**src/rtl/fetch_pkg.sv**
```systemverilog
// -----------------------------------------------------------------------------
// fetch_pkg
// Shared defaults and types for the instruction fetch unit.
//   ADDR_W_DEF   : ROM word-address width (PC width)
//   DATA_W_DEF   : instruction width
//   RESET_PC_DEF : first fetch address after reset
//   phase_e      : fetch phase FSM states
// -----------------------------------------------------------------------------
package fetch_pkg;

  localparam int ADDR_W_DEF   = 11;
  localparam int DATA_W_DEF   = 16;
  localparam int RESET_PC_DEF = 0;

  // PH_RST is held for the first cycle after reset release so the ROM
  // sees a clean, non-reading cycle before the first fetch.
  typedef enum logic {
    PH_RST = 1'b0,
    PH_RUN = 1'b1
  } phase_e;

endpackage

```
**src/rtl/instr_fetch_if.sv**
```systemverilog
// -----------------------------------------------------------------------------
// instr_fetch_if
// Valid/ready handshake between the fetch unit and the decode stage.
//   instr       : head-of-queue instruction
//   instr_pc    : address of instr
//   instr_valid : an instruction is presented
//   instr_ready : decode accepts instr this cycle
// Modports: master = fetch side, slave = decode side.
// -----------------------------------------------------------------------------
interface instr_fetch_if #(
  parameter int ADDR_W = 11,
  parameter int DATA_W = 16
);

  logic [DATA_W-1:0] instr;
  logic [ADDR_W-1:0] instr_pc;
  logic              instr_valid;
  logic              instr_ready;

  modport master (
    output instr,
    output instr_pc,
    output instr_valid,
    input  instr_ready
  );

  modport slave (
    input  instr,
    input  instr_pc,
    input  instr_valid,
    output instr_ready
  );

endinterface

```
**src/rtl/fetch_fifo.sv**
```systemverilog
// -----------------------------------------------------------------------------
// fetch_fifo
// Small synchronous FIFO holding prefetched {pc, instruction} entries.
//   clk, rst_n : clock, asynchronous active-low reset
//   push_i     : write data_i (ignored when full)
//   data_i     : entry to write
//   pop_i      : drop the head entry (ignored when empty)
//   flush_i    : empty the FIFO; wins over push_i and pop_i
//   count_o    : number of stored entries
//   head_o     : head entry, forced to zero while empty
//   empty_o    : no entries stored
//   full_o     : DEPTH entries stored
// -----------------------------------------------------------------------------
module fetch_fifo #(
  parameter int W     = 27,
  parameter int DEPTH = 2
) (
  input  logic                       clk,
  input  logic                       rst_n,
  input  logic                       push_i,
  input  logic [W-1:0]               data_i,
  input  logic                       pop_i,
  input  logic                       flush_i,
  output logic [$clog2(DEPTH):0]     count_o,
  output logic [W-1:0]               head_o,
  output logic                       empty_o,
  output logic                       full_o
);

  localparam int PTR_W = (DEPTH > 1) ? $clog2(DEPTH) : 1;
  localparam int CNT_W = $clog2(DEPTH) + 1;

  logic [W-1:0]     mem_q [DEPTH];
  logic [PTR_W-1:0] rd_ptr_q, rd_ptr_d;
  logic [PTR_W-1:0] wr_ptr_q, wr_ptr_d;
  logic [CNT_W-1:0] count_q, count_d;
  logic             do_push;
  logic             do_pop;

  assign empty_o = (count_q == '0);
  assign full_o  = (count_q == CNT_W'(DEPTH));
  assign count_o = count_q;

  assign do_push = push_i & ~full_o & ~flush_i;
  assign do_pop  = pop_i & ~empty_o & ~flush_i;

  // Masking the head keeps instr/instr_pc at zero whenever nothing is
  // presented, including right after reset when storage is undefined.
  assign head_o = empty_o ? '0 : mem_q[rd_ptr_q];

  // DEPTH is a power of two, so pointers wrap by plain overflow.
  always_comb begin
    rd_ptr_d = rd_ptr_q;
    wr_ptr_d = wr_ptr_q;
    count_d  = count_q;
    if (flush_i) begin
      rd_ptr_d = '0;
      wr_ptr_d = '0;
      count_d  = '0;
    end else begin
      if (do_push) wr_ptr_d = wr_ptr_q + PTR_W'(1);
      if (do_pop)  rd_ptr_d = rd_ptr_q + PTR_W'(1);
      count_d = count_q + CNT_W'(do_push) - CNT_W'(do_pop);
    end
  end

  always_ff @(posedge clk or negedge rst_n) begin
    if (!rst_n) begin
      rd_ptr_q <= '0;
      wr_ptr_q <= '0;
      count_q  <= '0;
    end else begin
      rd_ptr_q <= rd_ptr_d;
      wr_ptr_q <= wr_ptr_d;
      count_q  <= count_d;
    end
  end

  // Storage needs no reset: an entry is only visible after it was written.
  for (genvar gi = 0; gi < DEPTH; gi++) begin : g_entry
    always_ff @(posedge clk) begin
      if (do_push && (wr_ptr_q == PTR_W'(gi))) begin
        mem_q[gi] <= data_i;
      end
    end
  end

endmodule

```
**src/rtl/instr_fetch.sv**
```systemverilog
// -----------------------------------------------------------------------------
// instr_fetch
// Instruction fetch unit between a 1-cycle-latency synchronous ROM and the
// decode stage. Issues ROM reads only when the prefetch FIFO is guaranteed to
// have room for the response, and squashes stale fetches on redirect.
//   clk, rst_n   : clock, asynchronous active-low reset
//   fetch_en     : permits new ROM reads
//   redirect     : one-cycle taken jump/branch pulse
//   redirect_pc  : jump target, sampled with redirect
//   rom_ad       : ROM address
//   rom_ce       : ROM read enable (a read issues when high)
//   rom_oce      : ROM output clock enable, tied high
//   rom_reset    : ROM reset, ~rst_n
//   rom_dout     : ROM data, valid the cycle after an issue
//   dec          : decode handshake (instr, instr_pc, instr_valid, instr_ready)
// -----------------------------------------------------------------------------
module instr_fetch
  import fetch_pkg::*;
#(
  parameter int ADDR_W     = ADDR_W_DEF,
  parameter int DATA_W     = DATA_W_DEF,
  parameter int FIFO_DEPTH = 2,
  parameter int RESET_PC   = RESET_PC_DEF
) (
  input  logic              clk,
  input  logic              rst_n,
  input  logic              fetch_en,
  input  logic              redirect,
  input  logic [ADDR_W-1:0] redirect_pc,
  output logic [ADDR_W-1:0] rom_ad,
  output logic              rom_ce,
  output logic              rom_oce,
  output logic              rom_reset,
  input  logic [DATA_W-1:0] rom_dout,
  instr_fetch_if.master     dec
);

  localparam int ENTRY_W = ADDR_W + DATA_W;
  localparam int CNT_W   = $clog2(FIFO_DEPTH) + 1;

  phase_e            phase_q;
  logic [ADDR_W-1:0] pc_q, pc_d;
  logic              inflight_q;
  logic [ADDR_W-1:0] inflight_pc_q;
  logic              squash_q, squash_d;

  logic [CNT_W-1:0]   fifo_count;
  logic [ENTRY_W-1:0] fifo_head;
  logic               fifo_empty;
  logic               fifo_full;
  logic               pop;
  logic               resp_push;
  logic [CNT_W:0]     occupancy;
  logic               space;
  logic               issue;

  assign rom_oce   = 1'b1;
  assign rom_reset = ~rst_n;

  assign dec.instr_valid = ~fifo_empty;
  assign dec.instr_pc    = fifo_head[ENTRY_W-1 -: ADDR_W];
  assign dec.instr       = fifo_head[DATA_W-1:0];

  assign pop = dec.instr_valid & dec.instr_ready;

  // Credit check: entries held plus the response still on its way, minus
  // the one leaving now, must leave a slot for a read issued this cycle.
  // A pop implies count >= 1, so the subtraction never underflows.
  assign occupancy = (CNT_W+1)'(fifo_count) + (CNT_W+1)'(inflight_q)
                   - (CNT_W+1)'(pop);
  assign space     = occupancy < (CNT_W+1)'(FIFO_DEPTH);
  assign issue     = (phase_q == PH_RUN) & fetch_en & space;

  // The redirect target is fetched in the redirect cycle itself.
  assign rom_ad = redirect ? redirect_pc : pc_q;
  assign rom_ce = issue;

  // On issue the PC moves past the fetched word (wrapping at the top of the
  // ROM); otherwise it just adopts a redirect target if one is present.
  assign pc_d = issue ? (rom_ad + ADDR_W'(1)) : rom_ad;

  // A response landing in a redirect cycle was fetched from the old path and
  // is dropped here as well as by the flush. squash_q additionally blocks the
  // cycle after a redirect that could not issue, so nothing fetched before
  // the redirect can ever enter the freshly cleared FIFO.
  assign squash_d  = redirect & ~issue;
  assign resp_push = inflight_q & ~squash_q & ~redirect & ~fifo_full;

  always_ff @(posedge clk or negedge rst_n) begin
    if (!rst_n) begin
      phase_q       <= PH_RST;
      pc_q          <= ADDR_W'(RESET_PC);
      inflight_q    <= 1'b0;
      inflight_pc_q <= '0;
      squash_q      <= 1'b0;
    end else begin
      case (phase_q)
        PH_RST:  phase_q <= PH_RUN;
        PH_RUN:  phase_q <= PH_RUN;
        default: phase_q <= PH_RST;
      endcase
      pc_q       <= pc_d;
      inflight_q <= issue;
      squash_q   <= squash_d;
      if (issue) begin
        inflight_pc_q <= rom_ad;
      end
    end
  end

  fetch_fifo #(
    .W     (ENTRY_W),
    .DEPTH (FIFO_DEPTH)
  ) u_fifo (
    .clk     (clk),
    .rst_n   (rst_n),
    .push_i  (resp_push),
    .data_i  ({inflight_pc_q, rom_dout}),
    .pop_i   (pop),
    .flush_i (redirect),
    .count_o (fifo_count),
    .head_o  (fifo_head),
    .empty_o (fifo_empty),
    .full_o  (fifo_full)
  );

endmodule

```
**src/flat_wrapper.sv**
```systemverilog
// flat-port wrapper written by rule: the top's interface ports become plain ports
module instr_fetch_flat import fetch_pkg::*;
#(
  parameter int ADDR_W     = ADDR_W_DEF,
  parameter int DATA_W     = DATA_W_DEF,
  parameter int FIFO_DEPTH = 2,
  parameter int RESET_PC   = RESET_PC_DEF
)
  (clk, rst_n, fetch_en, redirect, redirect_pc, rom_ad, rom_ce, rom_oce, rom_reset, rom_dout, dec_instr, dec_instr_pc, dec_instr_valid, dec_instr_ready);
  instr_fetch_if #(.ADDR_W(ADDR_W), .DATA_W(DATA_W)) dec_i ();
  input  logic clk;
  input  logic rst_n;
  input  logic fetch_en;
  input  logic redirect;
  input  logic [ADDR_W-1:0] redirect_pc;
  output logic [ADDR_W-1:0] rom_ad;
  output logic rom_ce;
  output logic rom_oce;
  output logic rom_reset;
  input  logic [DATA_W-1:0] rom_dout;
  output wire logic [$bits(dec_i.instr)-1:0] dec_instr;
  output wire logic [$bits(dec_i.instr_pc)-1:0] dec_instr_pc;
  output wire logic [$bits(dec_i.instr_valid)-1:0] dec_instr_valid;
  input wire logic [$bits(dec_i.instr_ready)-1:0] dec_instr_ready;
  assign dec_instr = dec_i.instr;
  assign dec_instr_pc = dec_i.instr_pc;
  assign dec_instr_valid = dec_i.instr_valid;
  assign dec_i.instr_ready = dec_instr_ready;
  instr_fetch #(.ADDR_W(ADDR_W), .DATA_W(DATA_W), .FIFO_DEPTH(FIFO_DEPTH), .RESET_PC(RESET_PC)) u_core (.clk(clk), .rst_n(rst_n), .fetch_en(fetch_en), .redirect(redirect), .redirect_pc(redirect_pc), .rom_ad(rom_ad), .rom_ce(rom_ce), .rom_oce(rom_oce), .rom_reset(rom_reset), .rom_dout(rom_dout), .dec(dec_i));
endmodule
```
**config.mk**
```make
export PLATFORM = asap7
export DESIGN_NAME = instr_fetch_flat
export DESIGN_NICKNAME = d
export VERILOG_FILES = /design/src/rtl/fetch_pkg.sv /design/src/rtl/instr_fetch_if.sv /design/src/rtl/fetch_fifo.sv /design/src/rtl/instr_fetch.sv /design/src/flat_wrapper.sv
export SDC_FILE = /design/constraint.sdc
export NUM_CORES = 1
export LEC_CHECK = 0
export ABC_AREA = 1
export BUFFER_PORTS_ARGS = -buffer_cell BUFx3_ASAP7_75t_R
export CORE_MARGIN = 1
export CORE_UTILIZATION = 50
export CORNER = TC
export CTS_CLUSTER_SIZE = 16
export DETAILED_ROUTE_END_ITERATION = 6
export GPL_ROUTABILITY_DRIVEN = 1
export PLACE_DENSITY = 0.73
export SLEW_MARGIN = 10
export SYNTH_ARGS = -nofsm -noshare
export SYNTH_HDL_FRONTEND = slang
export SYNTH_SLANG_ARGS = --single-unit
```
**constraint.sdc**
```tcl
# times in ps, capacitances in fF
create_clock -name clk -period 550 [get_ports clk]
set_input_delay 165 -clock clk [delete_from_list [all_inputs] [get_ports clk]]
set_output_delay 165 -clock clk [all_outputs]
set_load 1 [all_outputs]
```
Word level (Yosys, flattened, before mapping)
Memories as Yosys holds them, arrays and structs flattened.
Index checks and enable logic that the tools add are counted.
{ "op_classes": {"addsub": 7, "order_cmp": 1, "n_eq_ne": 1, "muxes": 15, "bitwise": 18, "reduce_logical": 6} }
{ "op_table": {"columns": ["operator", "n"], "rows": [
  ["27-bit two-way mux", 2],
  ["27-bit OR reduction", 1],
  ["11-bit two-way mux", 2],
  ["11-bit by 1-bit adder with 11-bit output, second input constant", 1],
  ["1-bit AND", 11],
  ["1-bit two-way mux", 10],
  ["1-bit inverter", 7],
  ["2-bit nonzero test", 2],
  ["2-bit by 1-bit adder with 3-bit output", 1],
  ["3-bit by 2-bit less-than comparator with 1-bit output, second input constant", 1],
  ["3-bit by 1-bit subtractor with 3-bit output", 1],
  ["1-bit adder, second input constant", 2],
  ["2-bit by 1-bit adder with 2-bit output", 1],
  ["2-bit equality test, second input constant", 1],
  ["1-bit logical AND", 2],
  ["2-bit zero test", 1],
  ["2-bit two-way mux", 1],
  ["2-bit by 1-bit subtractor with 2-bit output", 1]
]} }
{ "word_totals": {"regBits": 29, "ramBits": 54, "word_cells": 57, "n_memories": 1} }
{ "mem_list": {"columns": ["memory", "words", "width", "read_ports", "rd_clocked_by_memory_dff", "wr", "line_no", "source"], "rows": [
  ["u_core.u_fifo.mem_q", 2, 27, 1, 0, 1, "fetch_fifo.sv:33", "logic [W-1:0] mem_q [DEPTH];"]
]} }

Logic depth before layout (Yosys ltp)
Gate-level depths: netlist of the first run.
{ "depth": {"depth_word": 11, "mapped_depth": 10} }

Cells and area by module
From an unflattened synthesis of the first run, not the netlist that was laid out.
{ "hier_totals": {"hier_cells": 455, "hier_area_um2": 62.490} }
{ "modules_own_cells": {"columns": ["module", "instances", "cells_per_inst", "area_each_um2", "seq_area_each_um2"], "rows": [
  ["fetch_fifo", 1, 277, 38.827, 17.263],
  ["instr_fetch", 1, 178, 23.663, 9.477]
]} }

Worst setup path before layout of the first run
No wires, ideal clock.
{ "synth_timing": {"path_kind": "input to output", "from": "input redirect", "to": "output rom_ad[10]", "arrival_ps": 276.8, "required_ps": 385.0, "slack_ps": 108.2, "cell_stages": 6, "n_path_buf": 3, "path_cell_list": "BUFx6f BUFx12f BUFx12f NAND2x1 OA21x2 INVx1"} }
{ "synth_via": {"elab_chain_len": 1} }
{ "synth_lines": {"columns": ["item", "line_no", "source"], "rows": [
  ["from (decl)", "flat_wrapper.sv:14", "input logic redirect;"],
  ["11-bit two-way mux", "instr_fetch.sv:75", "assign rom_ad = redirect ? redirect_pc : pc_q;"],
  ["to (decl)", "flat_wrapper.sv:16", "output logic [ADDR_W-1:0] rom_ad;"]
]} }
No other way between the ends.

Worst setup path in the final report of the first run
{ "layout_timing": {"from": "register u_core.u_fifo.count_q[0], in the netlist u_core.u_fifo.count_o[0]", "to": "output dec_instr_pc[6]"} }
{ "layout_via": {"elab_chain_len": 2} }
{ "layout_lines": {"columns": ["item", "line_no", "source"], "rows": [
  ["from (decl)", "fetch_fifo.sv:36", "logic [CNT_W-1:0] count_q, count_d;"],
  ["from (signal assigned)", "fetch_fifo.sv:75", "count_q <= count_d;"],
  ["2-bit zero test", "fetch_fifo.sv:40", "assign empty_o = (count_q == '0);"],
  ["27-bit two-way mux", "fetch_fifo.sv:49", "assign head_o = empty_o ? '0 : mem_q[rd_ptr_q];"],
  ["to (decl)", "flat_wrapper.sv:22", "output wire logic [$bits(dec_i.instr_pc)-1:0] dec_instr_pc;"]
]} }
No other way between the ends.

==> flow_metrics.py, run 1 <==
metrics = {
    "outcome": {
        "status": "completed",
    },
    "power": {
        "report.power.total_uw": 524,
        "p_leak_nw": 52.1,
        "vdd_drop_max_mv": 4.20,
        "pwr_density_cell_nw_per_um2": 7650,
    },
    "yosys": {
        "synth_xor_area_frac": 0.0189,
        "syn_area_per_cell_sq_um": 0.140,
        "synthAdderAreaFrac": 0,
        "synthCells": 425,
        "synth.distinct_cells": 26,
        "ys_ff_latch": 83,
        "syn_area_sq_um": 59.5,
        "synth_top_cell_area_share": 0.264,
        "yosys_warnings": 1,
        "synth-compound-area-share": 0.231,
        "synth_largest_area_cell": "DFFHQNx1",
        "ys_seq_area_frac": 0.449,
        "synth_top_flop_cell": "DFFHQNx1",
        "synth_area_leaders": "DFFHQNx1 (26%), DFFASRHQNx1 (18%), AO21x1 (14%)",
        "async_flop_share": 0.349,
        "synth_comb_area_leader": "compound AO/OA/AOI/OAI gates",
        "yosys.area_share.simple": 0.220,
    },
    "cts": {
        "post-cts-setup-buffers": 0,
        "clkLatencyLatePin_ps": 64,
        "clk_pin_slew_worst_paths_ps": 25,
        "cts_tree": "done",
        "h-tree-depth": 3,
        "cts_max_path_buffers": 2,
        "cts_resized": 0,
        "cts.sinks": 83,
        "cts_made_buffers": 9,
        "ctsRootBufferMaster": "BUFx4",
        "cts-hold-fix-buffers": 0,
    },
    "worst_setup_path": {
        "path_cells": "NAND2x2 > INVx1 > AO21x1 > AOI21x1 > BUFx3",
        "cpLargestDelayFamily": "buffers and inverters",
        "critPathLaunch": "u_core.u_fifo.count_o[0]",
        "crit_required_ps": 385,
        "cp_slowest_stage_delay_ps": 91,
        "cp.buffers_inverters": 2,
        "slowest_stage": "DFFASRHQNx1",
        "critical_path.max_fanout": 27,
        "r2r_start": "u_core.u_fifo.count_o[1]",
        "worstSetupPathType": "reg -> out",
        "end_kind": "output pin",
        "start_kind": "flip-flop",
        "cp.arrival_ps": 350,
    },
    "route": {
        "drc": 0,
        "num_vias": 3746,
        "routed_wl_um": 966,
        "via_per_inst": 6.25,
        "drt_first_pass_iters": 3,
        "final_antenna_net_count": 0,
        "drt_iter0_markers": 90,
        "wl_per_cell_um": 1.61,
    },
    "floorplan": {
        "core_area_sq_um": 117,
        "dieWidth_um": 12.9,
        "io_pins": 74,
        "die-height_um": 12.9,
        "initial_core_util": 0.508,
        "rows": 40,
        "fp.dieArea_sq_um": 167,
    },
    "placement": {
        "io_buffers": 72,
        "dp_hpwl_um": 684,
        "pre_cts_ws_ps": 63.8,
        "place_congestion": 0.538,
    },
    "sta": {
        "rsz0062_at_grt": "no",
        "fin_setup_tns_ps": 0,
        "setup_violations": 0,
        "relSlewSlack": 0.366,
        "timing.fmax_mhz": 1940,
        "hold_viol_final": 0,
        "tightest_slew_ps": 203,
        "period_share": 0.936,
        "drv_slew": 0,
        "period_needed_ps": 515,
        "worst_slack_ps": 35.3,
        "skew_ps": 4.17,
    },
    "grt": {
        "grt_use_total": 0.0748,
        "grt_pass1_vias": 3644,
        "grt_pass1_wl_mm": 1.63,
        "grt_overflow": 0,
        "grt_max_degree": 55,
    },
    "job": {
        "max_cap_viol_count": 0,
    },
    "final_layout": {
        "num_antenna_cells": 0,
        "drive_gt1_frac": 0.258,
        "final_cell_mix": "AO21x1 (96), NOR2x1 (81), BUFx3 (77)",
        "syn2layout_area_growth_pct": 14.9,
        "final_net_count": 546,
        "final_common_cell": "AO21x1",
    },
    "worst_hold_path": {
        "holdCritStartpoint": "u_core.inflight_pc_q[3]",
        "min_path_type": "reg -> reg",
    },
}
-- final cells by class --
type | instances | area [sq um]
well taps | 80 | 2.33
flip-flops and latches | 83 | 26.7
fillers | 631 | 48.8
inverters | 30 | 1.47
clock buffers | 13 | 1.44
clock inverters | 3 | 0.248
multi-input cells | 281 | 27.9
tie cells | 31 | 1.36
repair buffers | 78 | 6.88
-- worst register-to-register path, stage delays in order (launching register included) --
cell         delay (ps)
DFFASRHQNx1          88
AOI21x1              25
NOR2x1               22
NAND2x2              24
BUFx3                47
NOR2x1               41
NAND2x1              25
XOR2x2               27
-- path summary, 6_finish.rpt --
| check | to | slack (ps) | cells after the start |
|---|---|---|---|
| worst min-delay path | u_core.u_fifo.mem_q[1][19] | 70 | 2 |
| min in group asynchronous | u_core.pc_q[1] | 123 | 2 |
| worst min register to register | u_core.u_fifo.mem_q[1][19] | 70 | 2 |
| worst max register to register | u_core.pc_q[2] | 233 | 7 |
| worst max-delay path | dec_instr_pc[6] | 35 | 5 |
| max in group asynchronous | u_core.u_fifo.rd_ptr_q | 397 | 2 |
-- logic make-up (layout without fill, tap and decap cells) --
group,Yosys count,count (layout)
XOR/XNOR,7,7
other,1,31
AO/OA/AOI/OAI,142,142
buffers and inverters,60,124
AND/OR/NAND/NOR,132,132
flip-flops,83,83
-- registers in the layout, indices dropped and copies added (netlist names) --
name,cells
u_core.u_fifo.count_o,2
u_core.u_fifo.mem_q,54
u_core.u_fifo.wr_ptr_q,1
u_core.inflight_q,1
u_core.u_fifo.rd_ptr_q,1
u_core.phase_q,1
u_core.inflight_pc_q,11
u_core.pc_q,11
u_core.squash_q,1
-- power by group --
part	switching, mW	internal [mW]	leakage [nW]
combinational	0.0635	0.0761	32.9
sequential	0.0341	0.240	17.1
clock	0.0602	0.0492	2.04
total	0.158	0.366	52.1
-- through the flow --
| stage | utilization | hold slack [ps] | instance area [sq um] | cells |
|---|---|---|---|---|
| 2_1_floorplan | - | 68.5 | 60.9 | 455 |
| 3_3_place_gp | 0.569 | 70.6 | 66.7 | 583 |
| 3_5_place_dp | 0.569 | 70.7 | 66.7 | 583 |
| 4_1_cts | 0.584 | 70.2 | 68.4 | 599 |
| 5_1_grt | 0.584 | 72.6 | 68.4 | 599 |
| 6_report | 0.584 | 69.7 | 68.4 | 599 |
-- cell usage after synthesis, types with 5 or more instances --
| cell type | number |
|---|---|
| NAND2x1 | 14 |
| NAND3x1 | 5 |
| BUFx2 | 13 |
| AND2x2 | 11 |
| OAI21x1 | 12 |
| NAND2x2 | 10 |
| AOI21x1 | 32 |
| AO21x1 | 96 |
| INVx1 | 25 |
| DFFHQNx1 | 54 |
| BUFx3 | 6 |
| NOR2x1 | 81 |
| DFFASRHQNx1 | 29 |
| BUFx6f | 5 |
| XOR2x2 | 7 |
-- layer usage --
metal | share of wire | wire length [um] | GRT usage | vias up
M1 | - | - | - | 1518
M2 | 0.42 | 405 | 0.168 | 2031
M3 | 0.46 | 446 | 0.141 | 150
M4 | 0.073 | 71 | 0.0260 | 47
M5 | 0.045 | 43 | 0.0335 | 0
M6 | 0 | 0 | 0 | 0
M7 | 0 | 0 | 0 | -
Power figures use the tool's default switching activity.
==> run 2, diff against run 1 <==
--- a/config.mk
+++ b/config.mk
@@ -7,6 +7,7 @@
 export LEC_CHECK = 0
 export ABC_AREA = 1
 export BUFFER_PORTS_ARGS = -buffer_cell BUFx3_ASAP7_75t_R
+export CORE_ASPECT_RATIO = 0.75
 export CORE_MARGIN = 1
 export CORE_UTILIZATION = 50
 export CORNER = TC
==> run 2 against run 1 <==
Effect of this change:
- non-clock buffer count shrank 2
- final cell count shrank 2.3%
- highest routed layer unchanged
- worst hold slack gained 1.0 ps
- count of clock-buffer cells in the layout shrank 1
- clock skew shrank 0.22 ps
- critical endpoint is now dec_instr_pc[3]
- sequential power is essentially flat
- critical path depth is the same
==> flow_metrics.py, run 2 (synthesis gave the netlist of run 1 again) <==
metrics = {
    "sta": {
        "worst_hold_slack_ps": 70.7,
        "worst_slack_ps": 28.6,
        "period_needed_ps": 521,
        "rsz0062_at_grt": "no",
        "tightest_slew_ps": 207,
        "drv_slew": 0,
        "period_share": 0.948,
        "timing.fmax_mhz": 1920,
        "relSlewSlack": 0.354,
        "setup_violations": 0,
        "skew_ps": 3.95,
        "hold_viol_final": 0,
        "fin_setup_tns_ps": 0,
    },
    "cts": {
        "clk_pin_slew_worst_paths_ps": 24,
        "h-tree-depth": 3,
        "cts_resized": 0,
        "cts_tree": "done",
        "cts_max_path_buffers": 2,
        "ctsRootBufferMaster": "BUFx4",
        "cts_made_buffers": 9,
        "cts.sinks": 83,
        "post-cts-setup-buffers": 0,
        "cts-hold-fix-buffers": 0,
        "clkLatencyLatePin_ps": 64,
    },
    "grt": {
        "grt_max_degree": 56,
        "grt_overflow": 0,
        "grt_pass1_vias": 3579,
        "grt_pass1_wl_mm": 1.71,
        "grt_use_total": 0.0790,
    },
    "power": {
        "vdd_drop_max_mv": 1.79,
        "p_leak_nw": 51.7,
        "report.power.total_uw": 516,
        "pwr_density_cell_nw_per_um2": 7620,
    },
    "final_layout": {
        "final-seq-area_sq_um": 26.7,
        "drive_gt1_frac": 0.255,
        "utilization": 0.589,
        "final_common_cell": "AO21x1",
        "num_antenna_cells": 0,
        "stdcell_count": 585,
        "fill_cells": 618,
        "top_regs": "u_core.u_fifo.mem_q: 54 flops, u_core.inflight_pc_q: 11 flops, u_core.pc_q: 11 flops",
        "syn2layout_area_growth_pct": 13.8,
        "regMostFlops": "u_core.u_fifo.mem_q",
        "final_cell_mix": "AO21x1 (96), NOR2x1 (81), BUFx3 (74)",
        "largest_reg_flops": 54,
        "multiInputGateArea_sq_um": 27.9,
        "final_area_sq_um": 67.8,
        "final_net_count": 544,
    },
    "floorplan": {
        "io_pins": 74,
        "core_area_sq_um": 115,
        "dieWidth_um": 14.6,
        "rows": 34,
        "initial_core_util": 0.518,
        "fp.dieArea_sq_um": 167,
        "die-height_um": 11.5,
    },
    "placement": {
        "dp_hpwl_um": 720,
        "pre_cts_ws_ps": 61.0,
        "io_buffers": 72,
        "place_inst": 569,
        "place_congestion": 0.524,
        "dpl_cell_area_sq_um": 66.3,
    },
    "worst_setup_path": {
        "crit_required_ps": 385,
        "ff2ff_path_depth": 7,
        "r2r_end": "u_core.u_fifo.mem_q[1][20]",
        "start_kind": "flip-flop",
        "critical_path.max_fanout": 27,
        "worstSetupPathType": "reg -> out",
        "cp.arrival_ps": 356,
        "end_kind": "output pin",
        "r2r_setup_slack_ps": 222,
        "r2r_start": "u_core.u_fifo.count_o[0]",
    },
    "route": {
        "final_antenna_net_count": 0,
        "routed_wl_mm": 1.04,
        "wl_m4_um": 87,
        "via_per_inst": 6.62,
        "drt_iter0_markers": 55,
        "wl_per_cell_um": 1.78,
        "wl_m3_um": 484,
        "num_vias": 3871,
        "wl_m2_um": 425,
        "drt_first_pass_iters": 4,
        "drc": 0,
    },
    "worst_hold_path": {
        "min_path_type": "reg -> reg",
        "holdCritStartpoint": "u_core.inflight_pc_q[9]",
        "hold_end": "u_core.u_fifo.mem_q[0][25]",
        "min_path_cells": 2,
    },
    "job": {
        "max_cap_viol_count": 0,
    },
    "outcome": {
        "status": "completed",
    },
}
[run 2: cell count changes in the layout (fill, tap and decap cells not counted)]
cell and delta:
BUFx6f +1, BUFx4f +2, BUFx2 -1, BUFx10 -1, INVx5 -1, BUFx3 -3
BUFx8 -1, INVx3 +2
[run 2: critical path: stages (launching register included)]
cell and delay (ps):
DFFASRHQNx1 91, NAND2x2 28, INVx1 79, AO21x1 47, AOI21x1 16, BUFx3 23
[run 2: layer usage]
metal,up-vias,track usage,part of all wire
M1,1514,-,-
M4,56,0.0300,0.084
M6,0,0,0
M3,192,0.145,0.47
M2,2109,0.187,0.41
M5,0,0.0272,0.040
M7,-,0,0
[run 2: area by class of cell]
| cell class | count | area share |
|---|---|---|
| Multi-Input combinational cell | 281 | 0.412 |
| Sequential cell | 83 | 0.394 |
| Timing Repair Buffer | 76 | 0.0998 |
| Tap cell | 68 | 0.0293 |
| Inverter | 30 | 0.0217 |
| Tie cell | 31 | 0.0200 |
| Clock buffer | 12 | 0.0181 |
| Clock inverter | 4 | 0.00430 |
[run 2: how the worst max path moves through the flow]
| stage | endpoint | from | depth (start not counted) | slack [ps] |
|---|---|---|---|---|
| final | dec_instr_pc[3] | u_core.u_fifo.count_o[0] | 5 | 29 |
| after global routing | dec_instr_pc[3] | u_core.u_fifo.count_o[0] | 5 | 14 |
| after CTS | dec_instr_pc[3] | u_core.u_fifo.count_o[0] | 5 | 28 |
| after detailed placement | rom_ad[5] | redirect | 4 | 61 |
| after global placement | rom_ad[5] | redirect | 4 | 66 |
| after floorplan | rom_ad[10] | redirect | 6 | 108 |
[run 2: report_power, final]
part	total (mW)	switching (mW)	internal (mW)
Combinational	0.140	0.0644	0.0760
Clock	0.102	0.0609	0.0408
Sequential	0.274	0.0339	0.240
==> run 3, diff against run 2 <==
--- a/config.mk
+++ b/config.mk
@@ -9,12 +9,12 @@
 export BUFFER_PORTS_ARGS = -buffer_cell BUFx3_ASAP7_75t_R
 export CORE_ASPECT_RATIO = 0.75
 export CORE_MARGIN = 1
-export CORE_UTILIZATION = 50
+export CORE_UTILIZATION = 55
 export CORNER = TC
 export CTS_CLUSTER_SIZE = 16
 export DETAILED_ROUTE_END_ITERATION = 6
 export GPL_ROUTABILITY_DRIVEN = 1
-export PLACE_DENSITY = 0.73
+export PLACE_DENSITY = 0.79
 export SLEW_MARGIN = 10
 export SYNTH_ARGS = -nofsm -noshare
 export SYNTH_HDL_FRONTEND = slang
==> run 3 against run 2 <==
Effect of this change:
- total power grew 0.17%
- worst hold slack better by 0.64 ps
- largest cell class unchanged
- clock skew is 0.12 ps lower
- sequential share of layout area shrank 0.059 points
- die area is 7.7% lower
- count of clock-buffer cells in the layout rose by 2
- sequential cell count is the same
- critical path depth unchanged
- via count decreased by 3.4%
- critical path type unchanged
==> flow_metrics.py, run 3 (synthesis gave the netlist of run 1 again) <==
metrics = {
    "sta": {
        "setup_violations": 0,
        "fin_setup_tns_ps": 0,
        "worst_slack_ps": 35.1,
        "timing.fmax_mhz": 1940,
        "rsz0062_at_grt": "no",
        "relSlewSlack": 0.359,
        "worst_hold_slack_ps": 71.4,
        "drv_slew": 0,
        "skew_ps": 3.83,
        "period_share": 0.936,
        "period_needed_ps": 515,
        "tightest_slew_ps": 205,
        "hold_viol_final": 0,
    },
    "power": {
        "p_leak_nw": 51.8,
        "report.power.total_uw": 517,
        "vdd_drop_max_mv": 2.38,
        "pwr_density_cell_nw_per_um2": 7620,
    },
    "final_layout": {
        "num_antenna_cells": 0,
        "utilization": 0.636,
        "final_cell_mix": "AO21x1 (96), NOR2x1 (81), BUFx3 (77)",
        "final_common_cell": "AO21x1",
        "final_net_count": 546,
        "regMostFlops": "u_core.u_fifo.mem_q",
        "largest_reg_flops": 54,
        "top_regs": "u_core.u_fifo.mem_q: 54 flops, u_core.inflight_pc_q: 11 flops, u_core.pc_q: 11 flops",
        "drive_gt1_frac": 0.258,
        "syn2layout_area_growth_pct": 14.0,
    },
    "cts": {
        "cts-hold-fix-buffers": 0,
        "clkLatencyLatePin_ps": 63,
        "cts_max_path_buffers": 2,
        "cts.sinks": 83,
        "h-tree-depth": 3,
        "clk_pin_slew_worst_paths_ps": 24,
        "ctsRootBufferMaster": "BUFx4",
        "cts_made_buffers": 9,
        "cts_resized": 0,
        "post-cts-setup-buffers": 0,
        "cts_tree": "done",
    },
    "grt": {
        "grt_overflow": 0,
        "top_usage_layer": "M2",
        "grt_pass1_wl_mm": 1.65,
        "use_m3": 0.160,
        "grt_pass1_vias": 3637,
        "gr-usage-m4": 0.0324,
        "grt_use_total": 0.0819,
        "gr-usage-m2": 0.185,
        "grt_max_degree": 39,
    },
    "floorplan": {
        "core_area_sq_um": 107,
        "io_pins": 74,
        "initial_core_util": 0.557,
        "die-height_um": 11.0,
        "dieWidth_um": 14.0,
        "rows": 33,
        "fp.dieArea_sq_um": 154,
    },
    "route": {
        "routed_wl_um": 993,
        "final_antenna_net_count": 0,
        "drt_first_pass_iters": 2,
        "drt_iter0_markers": 52,
        "via_per_inst": 6.39,
        "wl_per_cell_um": 1.70,
        "drc": 0,
        "num_vias": 3741,
    },
    "worst_setup_path": {
        "cpLargestDelayFamily": "buffers and inverters",
        "crit_required_ps": 385,
        "ff2ff_path_depth": 7,
        "cp.buffers_inverters": 2,
        "slowest_stage": "DFFASRHQNx1",
        "r2r_setup_slack_ps": 228,
        "r2r_start": "u_core.u_fifo.count_o[1]",
        "start_kind": "flip-flop",
        "worstSetupPathType": "reg -> out",
        "cp.arrival_ps": 350,
        "path_cells": "NAND2x2 > INVx1 > AO21x1 > AOI21x1 > BUFx3",
        "end_kind": "output pin",
        "r2r_end": "u_core.pc_q[2]",
        "cp_slowest_stage_delay_ps": 89,
        "critical_path.max_fanout": 27,
    },
    "placement": {
        "place_congestion": 0.544,
        "dp_hpwl_um": 716,
        "io_buffers": 72,
        "pre_cts_ws_ps": 65.9,
    },
    "worst_hold_path": {
        "holdCritStartpoint": "u_core.inflight_pc_q[3]",
        "min_path_cells": 2,
        "min_path_type": "reg -> reg",
        "hold_end": "u_core.u_fifo.mem_q[1][19]",
    },
    "outcome": {
        "status": "completed",
    },
    "job": {
        "max_cap_viol_count": 0,
    },
}
-- run 3: routing by layer --
metal  routed length, um  share of wire
M7                     0              0
M6                     0              0
M5                    38          0.038
M4                    78          0.079
M3                   469           0.47
M2                   406           0.41
-- run 3: worst max path at each step --
stage	cells past startpoint	end	start
CTS	5	dec_instr_pc[9]	u_core.u_fifo.count_o[0]
global route	5	dec_instr_pc[5]	u_core.u_fifo.count_o[0]
floorplan	6	rom_ad[10]	redirect
finish	5	dec_instr_pc[9]	u_core.u_fifo.count_o[1]
global placement	4	rom_ad[5]	redirect
detailed placement	4	rom_ad[6]	redirect
-- run 3: report_power, final --
part / internal, mW / switching (mW)
Sequential: 0.241 / 0.0341
Combinational: 0.0761 / 0.0647
Clock: 0.0455 / 0.0565
-- run 3: tightest hold or removal path, cell delays in order, from the launching register on --
cell and delay, ps:
DFFASRHQNx1 55, INVx1 13, AO21x1 23
-- run 3: area by class of cell --
| cell class | count | area [sq um] |
|---|---|---|
| Clock buffer | 14 | 1.41 |
| Clock inverter | 2 | 0.146 |
| Fill cell | 569 | 38.9 |
| Inverter | 30 | 1.47 |
| Multi-Input combinational cell | 281 | 27.9 |
| Sequential cell | 83 | 26.7 |
| Tap cell | 66 | 1.92 |
| Tie cell | 31 | 1.36 |
| Timing Repair Buffer | 78 | 6.88 |
-- run 3: through the flow --
step	instance area (sq um)	std cells
6_report	67.9	585
5_1_grt	67.9	585
4_1_cts	67.9	585
3_5_place_dp	66.3	569
3_3_place_gp	66.3	569
2_1_floorplan	60.9	455
